[src/rtl/vend_dispense_ctrl.sv]
// Dispense sequencer behind the sale FSM: motor run with done/timeout, unit-coin change payout.
// Define VEND_CTRL_REFUND_EN to refund the full credit after a motor timeout instead of locking up.
module vend_dispense_ctrl #(
  parameter int unsigned PRICE_A       = 2,
  parameter int unsigned PRICE_B       = 3,
  parameter int unsigned MOTOR_TIMEOUT = 200,
  parameter int unsigned COIN_GAP      = 4
) (
  input  logic       clk,
  input  logic       reset,
  input  logic       vend_a,
  input  logic       vend_b,
  input  logic [3:0] credit,
  input  logic       motor_done,
  output logic       motor_a,
  output logic       motor_b,
  output logic       coin_out,
  output logic       credit_clr,
  output logic       busy,
  output logic       reject,
  output logic       overrun,
  output logic       fault
);

  localparam logic [2:0] StIdle   = 3'd0;
  localparam logic [2:0] StMotor  = 3'd1;
  localparam logic [2:0] StChange = 3'd2;
  localparam logic [2:0] StGap    = 3'd3;
  localparam logic [2:0] StDone   = 3'd4;
  localparam logic [2:0] StFault  = 3'd5;

  localparam logic [3:0] PriceA    = 4'(PRICE_A);
  localparam logic [3:0] PriceB    = 4'(PRICE_B);
  localparam logic [7:0] MotorLast = 8'(MOTOR_TIMEOUT - 1);
  localparam logic [7:0] GapLast   = 8'(COIN_GAP - 1);

  logic [2:0] state_d, state_q;
  logic       prod_b_d, prod_b_q;
  logic [3:0] change_d, change_q;
  logic [7:0] cnt_d, cnt_q;
  logic       overrun_d, overrun_q;
  logic       fault_d, fault_q;
  logic       reject_d, reject_q;
  logic       motor_a_d, motor_a_q;
  logic       motor_b_d, motor_b_q;
  logic       coin_out_d, coin_out_q;
  logic       credit_clr_d, credit_clr_q;
  logic       busy_d, busy_q;
  logic       req;
  logic [3:0] price;
`ifdef VEND_CTRL_REFUND_EN
  logic [3:0] credit_d, credit_q;
`endif

  // B has priority; a simultaneous A request is dropped without any flag.
  assign req   = vend_a | vend_b;
  assign price = vend_b ? PriceB : PriceA;

  always_comb begin
    state_d   = state_q;
    prod_b_d  = prod_b_q;
    change_d  = change_q;
    cnt_d     = cnt_q;
    overrun_d = overrun_q;
    fault_d   = fault_q;
    reject_d  = 1'b0;
`ifdef VEND_CTRL_REFUND_EN
    credit_d  = credit_q;
`endif

    if (state_q != StIdle && req) begin
      overrun_d = 1'b1;
    end

    case (state_q)
      StIdle: begin
        if (req) begin
          if (credit >= price) begin
            prod_b_d = vend_b;
            change_d = credit - price;
            cnt_d    = 8'd0;
            state_d  = StMotor;
`ifdef VEND_CTRL_REFUND_EN
            credit_d = credit;
`endif
          end else begin
            reject_d = 1'b1;
          end
        end
      end
      StMotor: begin
        if (motor_done) begin
          cnt_d   = 8'd0;
          state_d = (change_q != 4'd0) ? StChange : StDone;
        end else if (cnt_q == MotorLast) begin
          fault_d = 1'b1;
          cnt_d   = 8'd0;
`ifdef VEND_CTRL_REFUND_EN
          change_d = credit_q;
          state_d  = (credit_q != 4'd0) ? StChange : StDone;
`else
          state_d  = StFault;
`endif
        end else begin
          cnt_d = cnt_q + 8'd1;
        end
      end
      StChange: begin
        change_d = change_q - 4'd1;
        cnt_d    = 8'd0;
        state_d  = StGap;
      end
      StGap: begin
        if (cnt_q == GapLast) begin
          cnt_d   = 8'd0;
          state_d = (change_q != 4'd0) ? StChange : StDone;
        end else begin
          cnt_d = cnt_q + 8'd1;
        end
      end
      StDone:  state_d = StIdle;
      StFault: state_d = StFault;
      default: state_d = StIdle;
    endcase
  end

  // Outputs are decoded from the next state so each one is a flop that tracks the state register.
  always_comb begin
    motor_a_d    = (state_d == StMotor) && !prod_b_d;
    motor_b_d    = (state_d == StMotor) && prod_b_d;
    coin_out_d   = (state_d == StChange);
    credit_clr_d = (state_d == StDone);
    busy_d       = (state_d != StIdle);
  end

  always_ff @(posedge clk or posedge reset) begin
    if (reset) begin
      state_q      <= StIdle;
      prod_b_q     <= 1'b0;
      change_q     <= 4'd0;
      cnt_q        <= 8'd0;
      overrun_q    <= 1'b0;
      fault_q      <= 1'b0;
      reject_q     <= 1'b0;
      motor_a_q    <= 1'b0;
      motor_b_q    <= 1'b0;
      coin_out_q   <= 1'b0;
      credit_clr_q <= 1'b0;
      busy_q       <= 1'b0;
    end else begin
      state_q      <= state_d;
      prod_b_q     <= prod_b_d;
      change_q     <= change_d;
      cnt_q        <= cnt_d;
      overrun_q    <= overrun_d;
      fault_q      <= fault_d;
      reject_q     <= reject_d;
      motor_a_q    <= motor_a_d;
      motor_b_q    <= motor_b_d;
      coin_out_q   <= coin_out_d;
      credit_clr_q <= credit_clr_d;
      busy_q       <= busy_d;
    end
  end

`ifdef VEND_CTRL_REFUND_EN
  always_ff @(posedge clk or posedge reset) begin
    if (reset) begin
      credit_q <= 4'd0;
    end else begin
      credit_q <= credit_d;
    end
  end
`endif

  assign motor_a    = motor_a_q;
  assign motor_b    = motor_b_q;
  assign coin_out   = coin_out_q;
  assign credit_clr = credit_clr_q;
  assign busy       = busy_q;
  assign reject     = reject_q;
  assign overrun    = overrun_q;
  assign fault      = fault_q;

endmodule

[config.mk]
export PLATFORM = ihp-sg13g2
export DESIGN_NAME = vend_dispense_ctrl
export DESIGN_NICKNAME = d
export VERILOG_FILES = /design/src/rtl/vend_dispense_ctrl.sv
export SDC_FILE = /design/constraint.sdc
export NUM_CORES = 1
export LEC_CHECK = 0
export BUFFER_PORTS_ARGS = -buffer_cell sg13g2_buf_2
export CAP_MARGIN = 20
export CELL_PAD_IN_SITES_DETAIL_PLACEMENT = 0
export CELL_PAD_IN_SITES_GLOBAL_PLACEMENT = 2
export CORE_UTILIZATION = 34
export DETAILED_ROUTE_END_ITERATION = 8
export PLACE_DENSITY = 0.77
export SYNTH_ARGS = -nofsm -noshare
export SYNTH_HDL_FRONTEND = slang
export SYNTH_SLANG_ARGS = --single-unit
[constraint.sdc]
create_clock -name clk -period 1 [get_ports clk]
set_input_delay 0.2 -clock clk [delete_from_list [all_inputs] [get_ports clk]]
set_output_delay 0.2 -clock clk [all_outputs]
set_load 0.02 [all_outputs]
==> results.txt, run 1 <==
The area inside the core boundary is 0.006554 mm2. The category of the worst setup path capture point is a flop. The final number of max-transition violations was 0.

The H-tree was split into 2 levels. The signed area change from the synthesized netlist to the final layout came out at 32.74%. STA classifies the critical path startpoint as a flop. The post-synthesis instance area came out at 0.002344 mm2.

The per-cell via count in the routed design is 5.383. The number of sinks handled by clock tree synthesis is 24. The critical path's top delay family is buffers and inverters.

The number of cell rows came out at 21. The number of hold buffers added after CTS was 0. The clock skew is 0.002943 ns. The first-pass iteration count of the detailed router came out at 4.

The peak ir drop on the vdd network is 6.536 mV. The register bit total from synthesis is 24. After clock tree synthesis, the clock-pin slew on the worst setup and hold paths is 0.04 ns.

The library cell used most frequently in the layout, excluding fill and tap cells, is sg13g2_buf_1. The total global routing track utilization came out at 4.501%. By area the synthesized netlist is led by sg13g2_dfrbpq_1 (50%), sg13g2_o21ai_1 (5.4%), sg13g2_nor2b_1 (3.5%), sg13g2_a21o_1 (3.3%), sg13g2_mux2_1 (3.1%).

The data arrival time of the critical path is 1.13 ns. Dividing the detail-routed wire length by the instance count gives 19.65 um. The max-fanout violation count came to 0. Of the synthesized area, sequential elements account for 50.16%.

After synthesis, the netlist uses 28 different library cells. The worst path in the final design needs a cycle of 1.053 ns, including I/O delays and setup. The count of final setup violators came out at 15.

CTS placed an instance of sg13g2_buf_4 at the clock tree root. The ratio of total power to cell area came out at 552.0 mW/mm2. The congestion estimate from routability-driven global placement came to 0.4475. The I/O pin count is 17.

The number of global-route vias before repair came out at 1198. At the worst endpoint, the required time is 1.08 ns. The largest fanout of any net on the critical path is 8. The maximum buffer depth of the clock tree came out at 2. Cells fill 47.48% of the core in the end. The maximum number of pins on one net before global-route repair came out at 9. Leaving out fill and tap cells, the most frequent cells in the layout are sg13g2_buf_1 (48), sg13g2_buf_2 (24), sg13g2_dfrbpq_1 (16). The biggest area consumer among synthesized cells is sg13g2_dfrbpq_1.

For the pin with the worst max-slew slack, the measured transition is 0.2334 ns. The first-iteration detailed-routing DRC count came out at 40. The cell area after placement is 0.002841 mm2. The number of buffers and inverters on the critical path is 4. For this run, the number of Yosys warnings is 1. Summed over all cells, the static leakage comes to 228.7 nW. When the netlist entered floorplanning its net count stood at 154. The share of layout cells above drive strength 1 is 25.68%. The path class of the tightest hold or removal check is in2reg.

The first global-routing pass estimated 6998 um of wire. Tap insertion was completed with 0 tapcells. Counting the fill cells in the layout gives 406.

The critical-path cell with the highest stage delay is sg13g2_dfrbpq_2. The run finished, with violations left. The detailed-placement wirelength estimate is 3248 um. The area enclosed by the die boundary is 0.01393 mm2. The DRC violation count after routing came out at 0. The number of hold violations in the final report was 0. The critical path goes through buf_8, buf_8, buf_1, or2_1, o21ai_1, buf_8, o21ai_1, mux2_1. Setup repair after global routing could not meet its margin everywhere. The average instance in the mapped netlist occupies 16.17 um2.

The final-stage net count is 231. The hold slack is 0.2614 ns. In this run the horizontal extent of the chip is 118.0 um. The upper clock frequency limit came out at 949.9 MHz.

Input and output buffers added on the ports amount to 16. The number of antenna repair diodes is 0. The remaining max-slew budget at the tightest pin came out at 90.69%. The post-detailed-routing wire length came out at 4363 um. For this run the aggregate overflow at the end of global routing stands at 0. The via count is 1195. In this run, CTS created clock tree buffers numbering 5. The worst setup path is of the reg2reg kind.

The effective utilization at floorplan came out at 35.77%. The worst-skew pair later-pin latency is 0.19 ns. The portion of the clock cycle consumed by the worst path in the final layout came out at 105.3%. The number of antenna violations at the first check in global routing is 0. The post-route worst setup slack is -0.05276 ns.

Across the run, the number of max-cap violations was 0. After routing the design area is 0.003112 mm2. TritonCTS built the clock tree. The number of instances in the synthesized netlist is 145. By instance count, the cell type seen most on the critical path is sg13g2_buf_8. The area share of the leading cell type in the synthesized netlist is 50.16%. The number of routed nets with antenna violations is 0. The delay of the slowest cell on the worst path is 0.20 ns. The checks that failed: setup timing. From bottom edge to top edge, the die measures 118.0 um.
==> path summary, 6_finish.rpt <==
| check | cells past startpoint | endpoint | from | slack [ns] |
|---|---|---|---|---|
| max | 8 | cnt_q[6] | state_q[2] | -0.05 |
| min | 3 | fault | motor_done | 0.26 |
| max reg2reg | 8 | cnt_q[6] | state_q[2] | -0.05 |
| min reg2reg | 2 | overrun | overrun | 0.29 |
| max in group asynchronous | 3 | reject | reset | 0.49 |
| min in group asynchronous | 2 | cnt_q[0] | reset | 0.30 |
==> kinds of logic after synthesis <==
| group | Yosys count | synth area share (%) |
|---|---|---|
| XOR/XNOR | 2 | 1.238 |
| AND/OR/NAND/NOR | 66 | 26.47 |
| buffers and inverters | 17 | 4.644 |
| multiplexers | 4 | 3.096 |
| AO/OA/AOI/OAI | 32 | 14.39 |
| flip-flops | 24 | 50.16 |
==> layer usage <==
metal / wire, um / global-route usage, %
Metal2: 2630 / 12.34
Metal3: 1655 / 6.427
Metal4: 78 / 0
Metal5: 0 / 0
==> layout make-up <==
cell class	instances	area (um2)	share of cell area, %
repair buffers	74	645.9	20.76
flip-flops and latches	24	1190	38.25
multi-input cells	104	1118	35.92
clock buffers	7	87.09	2.799
inverters	13	70.76	2.274
==> cell usage after synthesis (all sizes together) <==
| cell | number |
|---|---|
| a22oi | 2 |
| nor2 | 6 |
| inv | 13 |
| nor4 | 5 |
| or2 | 8 |
| a21oi | 7 |
| dfrbpq | 24 |
| and4 | 1 |
| o21ai | 14 |
| a21o | 6 |
| and2 | 4 |
| and3 | 1 |
| nor3 | 8 |
| nand2 | 9 |
| nand4 | 1 |
| buf | 4 |
| nor2b | 9 |
| xnor2 | 2 |
| mux2 | 4 |
| or4 | 1 |
| nand2b | 8 |
| or3 | 3 |
| nand3 | 2 |
| a221oi | 3 |
==> registers in the layout (all words and copies together) (netlist names) <==
| signal | flops |
|---|---|
| motor_a | 1 |
| motor_b | 1 |
| cnt_q | 8 |
| fault | 1 |
| busy | 1 |
| coin_out | 1 |
| overrun | 1 |
| prod_b_q | 1 |
| state_q | 3 |
| change_q | 4 |
| credit_clr | 1 |
| reject | 1 |
==> worst min-delay path: stages <==
cell           delay (ns)
sg13g2_buf_2         0.07
sg13g2_nor4_1        0.05
sg13g2_or2_1         0.09
==> repair_timing <==
action | 4_1_cts | 5_1_grt
pin swaps | 7 | 8
endpoints found under the setup margin | 18 | 21
gates resized for setup | 16 | 5
setup buffers | 9 | 3
==> stage by stage <==
stage	setup WS, ns	std cells	setup TNS, ns	total power [mW]
3_3_place_gp	-0.1011	203	-0.7692	1.327
2_1_floorplan	-0.03659	145	-0.09968	1.297
5_1_grt	-0.1370	222	-1.769	1.779
6_report	-0.05276	222	-0.4969	1.718
3_5_place_dp	-0.09334	203	-0.8294	1.329
4_1_cts	-0.07375	219	-0.6123	1.735
==> where the power goes <==
part	switching [mW]	internal [mW]	total (mW)
sequential	0.000547	1.26	1.26
combinational	0.0329	0.0252	0.0582
clock	0.197	0.207	0.403
total	0.230	1.49	1.72
(Power assumes the default switching activity.)
==> run 2, diff against run 1 <==
Settings changed: SKIP_CTS_REPAIR_TIMING set to 1.
==> run 2 against run 1 <==
Effect of this change: the flow still finishes with violations (setup timing); utilization down 1.2 points; via count down 1.2%; first-iteration DRC count up 68%; clock power about the same; fmax down 4.0%; setup slack worse by 0.044 ns; register-to-register slack worse by 0.04 ns; global-route usage down 0.17 points; power about the same; critical path type unchanged.
==> results.txt, run 2 (synthesis gave the netlist of run 1 again) <==
Outcome: finished, violations left (unchanged). Failing checks: setup timing (unchanged). The post-placement setup slack came out at -0.09334 ns (unchanged). The count of final setup violators is 14 (was 15). The upper clock frequency limit came out at 911.7 MHz (was 949.9 MHz). The first-iteration detailed-routing DRC count is 67 (was 40). The overall power consumption was 1.718 mW (about the same). The worst reg-to-reg path cell count is 6 (was 8). The peak-usage layer in the global routing report was Metal2 (unchanged).

The number of cells traversed by the worst hold path is 3 (unchanged). The area enclosed by the die boundary is 0.01393 mm2 (unchanged). The number of routed nets with antenna violations is 0 (unchanged).

Biggest registers after layout: cnt_q x8, change_q x4, state_q x3 (unchanged). The required time of the worst setup path came out at 1.05 ns (was 1.08 ns). The port buffer count came to 16 (unchanged). The leakage power figure came out at 230.9 nW (was 228.7 nW).

The cell area after placement came out at 0.002841 mm2 (unchanged). The remaining max-slew budget at the tightest pin is 90.34% (was 90.69%). The total CTS buffers is 5 (unchanged). The category of the critical setup timing path was reg2reg (unchanged). The TritonCTS clock tree is done (unchanged). The die span in x came out at 118.0 um (unchanged). The Metal4 routing resource usage after global routing came out at 0% (unchanged).

The core utilization of the finished layout came to 46.29% (was 47.48%). The Metal2 capacity usage during global routing was 11.72% (was 12.34%). The post-detailed-routing wire length came out at 4298 um (was 4363 um). The ratio of total power to cell area came to 566.3 mW/mm2 (was 552.0 mW/mm2).

The capture endpoint of the worst hold path is fault (unchanged). The Metal3 demand-to-capacity share in global routing came out at 6.298% (was 6.427%). The wire length on Metal2 is 2598 um (was 2630 um). The maximum buffer depth of the clock tree came to 2 (unchanged). The number of antenna repair diodes came out at 0 (unchanged). The worst hold path startpoint is motor_done (unchanged). The peak ir drop on the vdd network is 6.525 mV (was 6.536 mV). The first-pass iteration count of the detailed router was 4 (unchanged). The startpoint of the lowest-slack register-to-register path is state_q[2] (unchanged). The total Metal3 wirelength after detailed routing was 1598 um (was 1655 um). The final-stage net count came out at 225 (was 231).

The via count came to 1181 (was 1195). The final routed wire length divided by cell count is 19.90 um (was 19.65 um). The per-cell via count in the routed design came out at 5.468 (was 5.383). The layout filler cell count came out at 416 (was 406). Commonest cells after routing, fill and taps aside: sg13g2_buf_1 (46), sg13g2_buf_2 (22), sg13g2_dfrbpq_1 (16) (was sg13g2_buf_1 (48), sg13g2_buf_2 (24), sg13g2_dfrbpq_1 (16)).

The most common cell after layout, fill and taps aside is sg13g2_buf_1 (unchanged). The signed area change from the synthesized netlist to the final layout came out at 29.41% (was 32.74%). The largest fanout of any net on the critical path is 5 (was 8). The largest register by flop count is cnt_q (unchanged). The final number of max-transition violations came to 0 (unchanged).

The number of standard cells in the final layout excluding fillers came out at 216 (was 222). The effective utilization at floorplan came to 35.77% (unchanged). The portion of the clock cycle consumed by the worst path in the final layout is 109.7% (was 105.3%). The max-fanout violation count came out at 0 (unchanged). The endpoint of the worst register-to-register path was change_q[1] (was cnt_q[6]). The clock slew seen by the registers of the worst setup and hold paths was 0.04 ns (about the same).

The total number of tap cells is 0 (unchanged). The number of hold violations in the final report was 0 (unchanged). The class of the tightest hold or removal check is in2reg (unchanged).

The library cell used as clock root buffer was sg13g2_buf_4 (unchanged). The H-tree depth came out at 2 (unchanged). The post-route worst setup slack was -0.09682 ns (was -0.05276 ns).

RSZ-0062 raised after global routing: true (unchanged). The number of antenna violations at the first check in global routing was 0 (unchanged). The share of layout cells above drive strength 1 came out at 24.07% (was 25.68%). The flip-flop count of the largest register after layout came to 8 (unchanged). The number of cells in the design after placement is 203 (unchanged). The wire length of the first global-routing pass was 6746 um (was 6998 um). The reported max-cap violation count is 0 (unchanged). The maximum number of pins on one net before global-route repair came out at 9 (unchanged). The die boundary height was 118.0 um (unchanged). The I/O pin count came out at 17 (unchanged). The hold slack came out at 0.2601 ns (was 0.2614 ns). The final setup TNS is -0.4666 ns (was -0.4969 ns). The transition time of the tightest slew-check pin is 0.2421 ns (was 0.2334 ns).

The detailed-placement wirelength estimate came out at 3248 um (unchanged). The register-to-register setup slack came out at -0.1 ns (was -0.05 ns). The area inside the core boundary came to 0.006554 mm2 (unchanged). The number of global-route vias before repair is 1157 (was 1198).

The clock skew came to 0.003207 ns (was 0.002943 ns). The final critical delay including setup and external delays is 1.097 ns (was 1.053 ns). The data arrival time of the critical path is 1.14 ns (was 1.13 ns).

The routability congestion estimate is 0.4475 (unchanged). The total global routing track utilization came out at 4.332% (was 4.501%). The number of cell rows came to 21 (unchanged). The worst-skew pair later-pin latency came out at 0.19 ns (about the same). The aggregate global routing overflow came to 0 (unchanged). The category of the worst setup path capture point was a flop (unchanged).

The number of sinks handled by clock tree synthesis was 24 (unchanged). The wire length on Metal4 is 102 um (was 78 um). The area of all placed cells without fillers is 0.003034 mm2 (was 0.003112 mm2). The critical path startpoint category was a flop (unchanged).

The DRC violation count after routing came out at 0 (unchanged).
## run 2: cell types whose count changed in the layout (fill, tap and decap cells not counted), sizes merged
cell / change
buf: -6
## run 2: worst max-delay path by stage
stage / depth (start not counted) / start / end / slack [ns]
2_1_floorplan: 5 / cnt_q[0] / cnt_q[6] / -0.04
3_3_place_gp: 7 / credit[0] / change_q[1] / -0.10
3_5_place_dp: 7 / credit[0] / change_q[1] / -0.09
4_1_cts: 6 / state_q[1] / change_q[1] / -0.15
5_1_grt: 6 / state_q[2] / change_q[1] / -0.18
6_report: 6 / state_q[2] / change_q[1] / -0.1
## run 2: layout make-up
| type | count | area, um2 | area share [%] |
|---|---|---|---|
| clock buffer | 7 | 87.09 | 2.871 |
| inverter | 13 | 70.76 | 2.333 |
| multi-input combinational | 104 | 1119 | 36.90 |
| sequential | 24 | 1190 | 39.23 |
| timing repair buffer | 68 | 566.1 | 18.66 |
## run 2: critical path, stage by stage, from the launching register on
cell and delay, ns:
sg13g2_dfrbpq_2 0.22, sg13g2_nor3_2 0.14, sg13g2_nor2b_2 0.16, sg13g2_nand2b_2 0.08, sg13g2_buf_2 0.09, sg13g2_mux2_1 0.11, sg13g2_a221oi_1 0.15
## run 2: power by group
part	total, mW	internal (mW)	switching (mW)
sequential	1.26	1.26	0.000620
combinational	0.0583	0.0251	0.0332
clock	0.404	0.207	0.197
## run 2: per-layer routing
layer	vias to the layer above	part of all wire (%)
Metal1	661	-
Metal2	507	60
Metal3	13	37
Metal4	0	2.4
Metal5	-	0
==> run 3, diff against run 2 <==
Settings changed: ABC_AREA set to 1, CORE_UTILIZATION 34 to 33.
==> run 3 against run 2 <==
Effect of this change: the run still ends with setup timing unresolved; power increased by 110%; design area rose by 5.4%; critical path depth is 5 higher; via count up 7.7%; utilization down 1.0 points; sequential share of layout area is 2.4 points lower; setup slack improved by 0.029 ns; fmax up 2.8%; hold slack got worse by 0.037 ns; critical endpoint is now motor_a; largest cell class unchanged.
==> results.txt, run 3 <==
The number of antenna violations at the first check in global routing is 0 (unchanged). The routability congestion estimate came out at 0.4691 (was 0.4475). The max-fanout violation count came to 0 (unchanged). The port buffer count came to 16 (unchanged). The number of antenna repair diodes is 0 (unchanged). The maximum number of pins on one net before global-route repair came out at 8 (was 9). The transition time of the tightest slew-check pin is 0.1734 ns (was 0.2421 ns).

The number of instances in the synthesized netlist came to 166 (was 145). The category of the worst setup path capture point is a flop (unchanged). The worst-skew pair later-pin latency came out at 0.19 ns (about the same).

Biggest registers after layout: cnt_q x8, change_q x4, state_q x3 (unchanged). The final number of max-transition violations is 0 (unchanged). The Metal4 routing resource usage after global routing came out at 0% (unchanged). Commonest cells after routing, fill and taps aside: sg13g2_buf_1 (59), sg13g2_dfrbpq_1 (22), sg13g2_nand2_1 (21) (was sg13g2_buf_1 (46), sg13g2_buf_2 (22), sg13g2_dfrbpq_1 (16)). The layout filler cell count is 458 (was 416). The post-route worst setup slack is -0.06742 ns (was -0.09682 ns). The data arrival time of the critical path was 1.15 ns (was 1.14 ns).

The upper clock frequency limit is 936.8 MHz (was 911.7 MHz). The peak-usage layer in the global routing report is Metal2 (unchanged). The signed area change from the synthesized netlist to the final layout came to 33.26% (was 29.41%). The biggest area consumer among synthesized cells was sg13g2_dfrbpq_1 (unchanged). The H-tree depth was 2 (unchanged).

The remaining max-slew budget at the tightest pin came to 93.08% (was 90.34%). The critical path startpoint category is a flop (unchanged). The TritonCTS clock tree is done (unchanged).

The ratio of total power to cell area was 1140 mW/mm2 (was 566.3 mW/mm2). The peak ir drop on the vdd network came out at 14.94 mV (was 6.525 mV). RSZ-0062 raised after global routing: true (unchanged). The number of sinks handled by clock tree synthesis came out at 24 (unchanged). The final routed wire length divided by cell count came to 18.58 um (was 19.90 um). The largest register by flop count is cnt_q (unchanged). The number of standard cells in the final layout excluding fillers came to 251 (was 216). The leakage power figure was 253.1 nW (was 230.9 nW). The total global routing track utilization was 4.443% (was 4.332%).

The class of the tightest hold or removal check is in2reg (unchanged). The area enclosed by the die boundary is 0.01447 mm2 (was 0.01393 mm2). The required time of the worst setup path is 1.08 ns (was 1.05 ns).

The aggregate global routing overflow is 0 (unchanged). The most common flop cell mapped by yosys was sg13g2_dfrbpq_1 (unchanged). The final-stage net count came out at 262 (was 225). The number of cell rows is 22 (was 21). The die span in x was 120.3 um (was 118.0 um). The number of global-route vias before repair is 1212 (was 1157).

The post-detailed-routing wire length came to 4664 um (was 4298 um). Failing checks: setup timing (unchanged). The share of layout cells above drive strength 1 is 32.27% (was 24.07%). The detailed-placement wirelength estimate came out at 3594 um (was 3248 um).

The area inside the core boundary is 0.007065 mm2 (was 0.006554 mm2). The most common cell after layout, fill and taps aside is sg13g2_buf_1 (unchanged). The die boundary height came out at 120.3 um (was 118.0 um). The register bit total from synthesis came out at 24 (unchanged). The effective utilization at floorplan came out at 33.98% (was 35.77%). The number of routed nets with antenna violations is 0 (unchanged). The maximum buffer depth of the clock tree came out at 2 (unchanged). The count of final setup violators came to 5 (was 14). The distinct cell type count after synthesis came out at 21 (was 28). The library cell used as clock root buffer is sg13g2_buf_4 (unchanged). The flip-flop count of the largest register after layout is 8 (unchanged). The reported max-cap violation count is 0 (unchanged).

The Metal2 capacity usage during global routing is 11.38% (was 11.72%). The via count was 1272 (was 1181). The final critical delay including setup and external delays is 1.067 ns (was 1.097 ns).

The total CTS buffers came out at 5 (unchanged). The number of cells in the design after placement is 231 (was 203). The portion of the clock cycle consumed by the worst path in the final layout is 106.7% (was 109.7%). The clock skew came out at 0.004119 ns (was 0.003207 ns). The first-pass iteration count of the detailed router is 4 (unchanged). Commonest cells in the synthesized netlist: sg13g2_nand2_1 (32), sg13g2_dfrbpq_1 (24), sg13g2_inv_1 (22) (was sg13g2_dfrbpq_1 (24), sg13g2_o21ai_1 (14), sg13g2_inv_1 (13)).

The Metal3 demand-to-capacity share in global routing is 6.915% (was 6.298%). The per-cell via count in the routed design came to 5.068 (was 5.468). The category of the critical setup timing path is reg2reg (unchanged). The largest fanout of any net on the critical path came out at 4 (was 5). Outcome: finished, violations left (unchanged).

The total number of tap cells was 0 (unchanged). The net count after synthesis is 175 (was 154). The wire length of the first global-routing pass is 7041 um (was 6746 um). The library cell with the highest instance count after synthesis is sg13g2_nand2_1 (was sg13g2_dfrbpq_1).

The first-iteration detailed-routing DRC count came out at 59 (was 67). The clock slew seen by the registers of the worst setup and hold paths was 0.05 ns (was 0.04 ns). The hold slack came out at 0.2228 ns (was 0.2601 ns).

Cell types occupying the most area after synthesis: sg13g2_dfrbpq_1 (49%), sg13g2_nand2_1 (9.7%), sg13g2_a21oi_1 (5.3%), sg13g2_o21ai_1 (5.3%), sg13g2_inv_1 (5.0%) (was sg13g2_dfrbpq_1 (50%), sg13g2_o21ai_1 (5.4%), sg13g2_nor2b_1 (3.5%), sg13g2_a21o_1 (3.3%), sg13g2_mux2_1 (3.1%)). The sequential-to-total area share from yosys stat is 48.98% (was 50.16%). The number of hold violations in the final report is 0 (unchanged). The I/O pin count is 17 (unchanged).

The post-synthesis instance area is 0.002400 mm2 (was 0.002344 mm2). The DRC violation count after routing came out at 0 (unchanged). The final setup TNS was -0.2086 ns (was -0.4666 ns). The number of warning messages in the yosys log was 1 (unchanged). The area share of the leading cell type in the synthesized netlist came out at 48.98% (was 50.16%). The average instance area after synthesis came out at 14.46 um2 (was 16.17 um2).
run 3: cell count changes after synthesis, moves of 5 or more:
cell,before,now
sg13g2_inv_1,13,22
sg13g2_a21o_1,6,1
sg13g2_or2_1,8,0
sg13g2_nor2_2,0,7
sg13g2_nand2_1,9,32
sg13g2_a21oi_1,6,14
sg13g2_nor4_1,5,0
sg13g2_nand2b_1,6,1
sg13g2_nand2_2,0,6
sg13g2_nor2b_1,9,1
sg13g2_nor2_1,6,16
run 3: final cells by class:
class	count	area, um2	share of cell area (%)
sequential	24	1179	36.87
multi-input combinational	115	1152	36.02
timing repair buffer	80	624.2	19.51
inverter	27	170.6	5.332
clock buffer	5	72.58	2.269
run 3: logic make-up (layout without fill, tap and decap cells):
group / count (synthesis) / after routing / synth area share [%]
AND/OR/NAND/NOR: 77 / 77 / 27.66
AO/OA/AOI/OAI: 33 / 33 / 13.53
buffers and inverters: 27 / 112 / 6.803
flip-flops: 24 / 24 / 48.98
XOR/XNOR: 5 / 5 / 3.023
run 3: worst paths after layout:
check                          from         end  slack, ns  cells past startpoint
max                        cnt_q[0]     motor_a      -0.07                     11
min                          vend_a     overrun       0.22                      3
max reg2reg                cnt_q[0]     motor_a      -0.07                     11
min reg2reg                 overrun     overrun       0.28                      1
max in group asynchronous     reset    cnt_q[1]       0.46                      3
min in group asynchronous     reset  state_q[0]       0.32                      2
run 3: through the flow:
| stage | power [mW] | utilization, % | worst slack (ns) | instance area (um2) |
|---|---|---|---|---|
| after global routing | 3.885 | 45.27 | -0.1481 | 3199 |
| final | 3.645 | 45.27 | -0.06742 | 3199 |
| after CTS | 3.422 | 42.14 | -0.09570 | 2977 |
| after global placement | 2.990 | 41.11 | -0.03253 | 2905 |
| after detailed placement | 3.029 | 41.11 | -0.08238 | 2905 |
| after floorplan | 2.529 | - | 0.05993 | 2400 |
run 3: power by group:
group / total [mW] / switching (mW) / internal (mW)
clock network: 0.386 / 0.201 / 0.184
logic: 1.50 / 0.866 / 0.630
registers: 1.76 / 0.0916 / 1.67
run 3: routing by layer:
layer,part of all wire (%),wire length [um]
Metal2,59,2761
Metal4,1.4,63
Metal3,39,1839
Metal5,0,0
run 3: critical path: stages, from the launching register on:
cell	delay [ns]
sg13g2_dfrbpq_2	0.19
sg13g2_nand2_2	0.08
sg13g2_nor2b_2	0.07
sg13g2_nand3_1	0.15
sg13g2_buf_1	0.11
sg13g2_nand2_1	0.03
sg13g2_nand2_1	0.05
sg13g2_nand2_1	0.04
sg13g2_nand2_2	0.05
sg13g2_nand2_2	0.06
sg13g2_buf_1	0.09
sg13g2_nor3_2	0.04
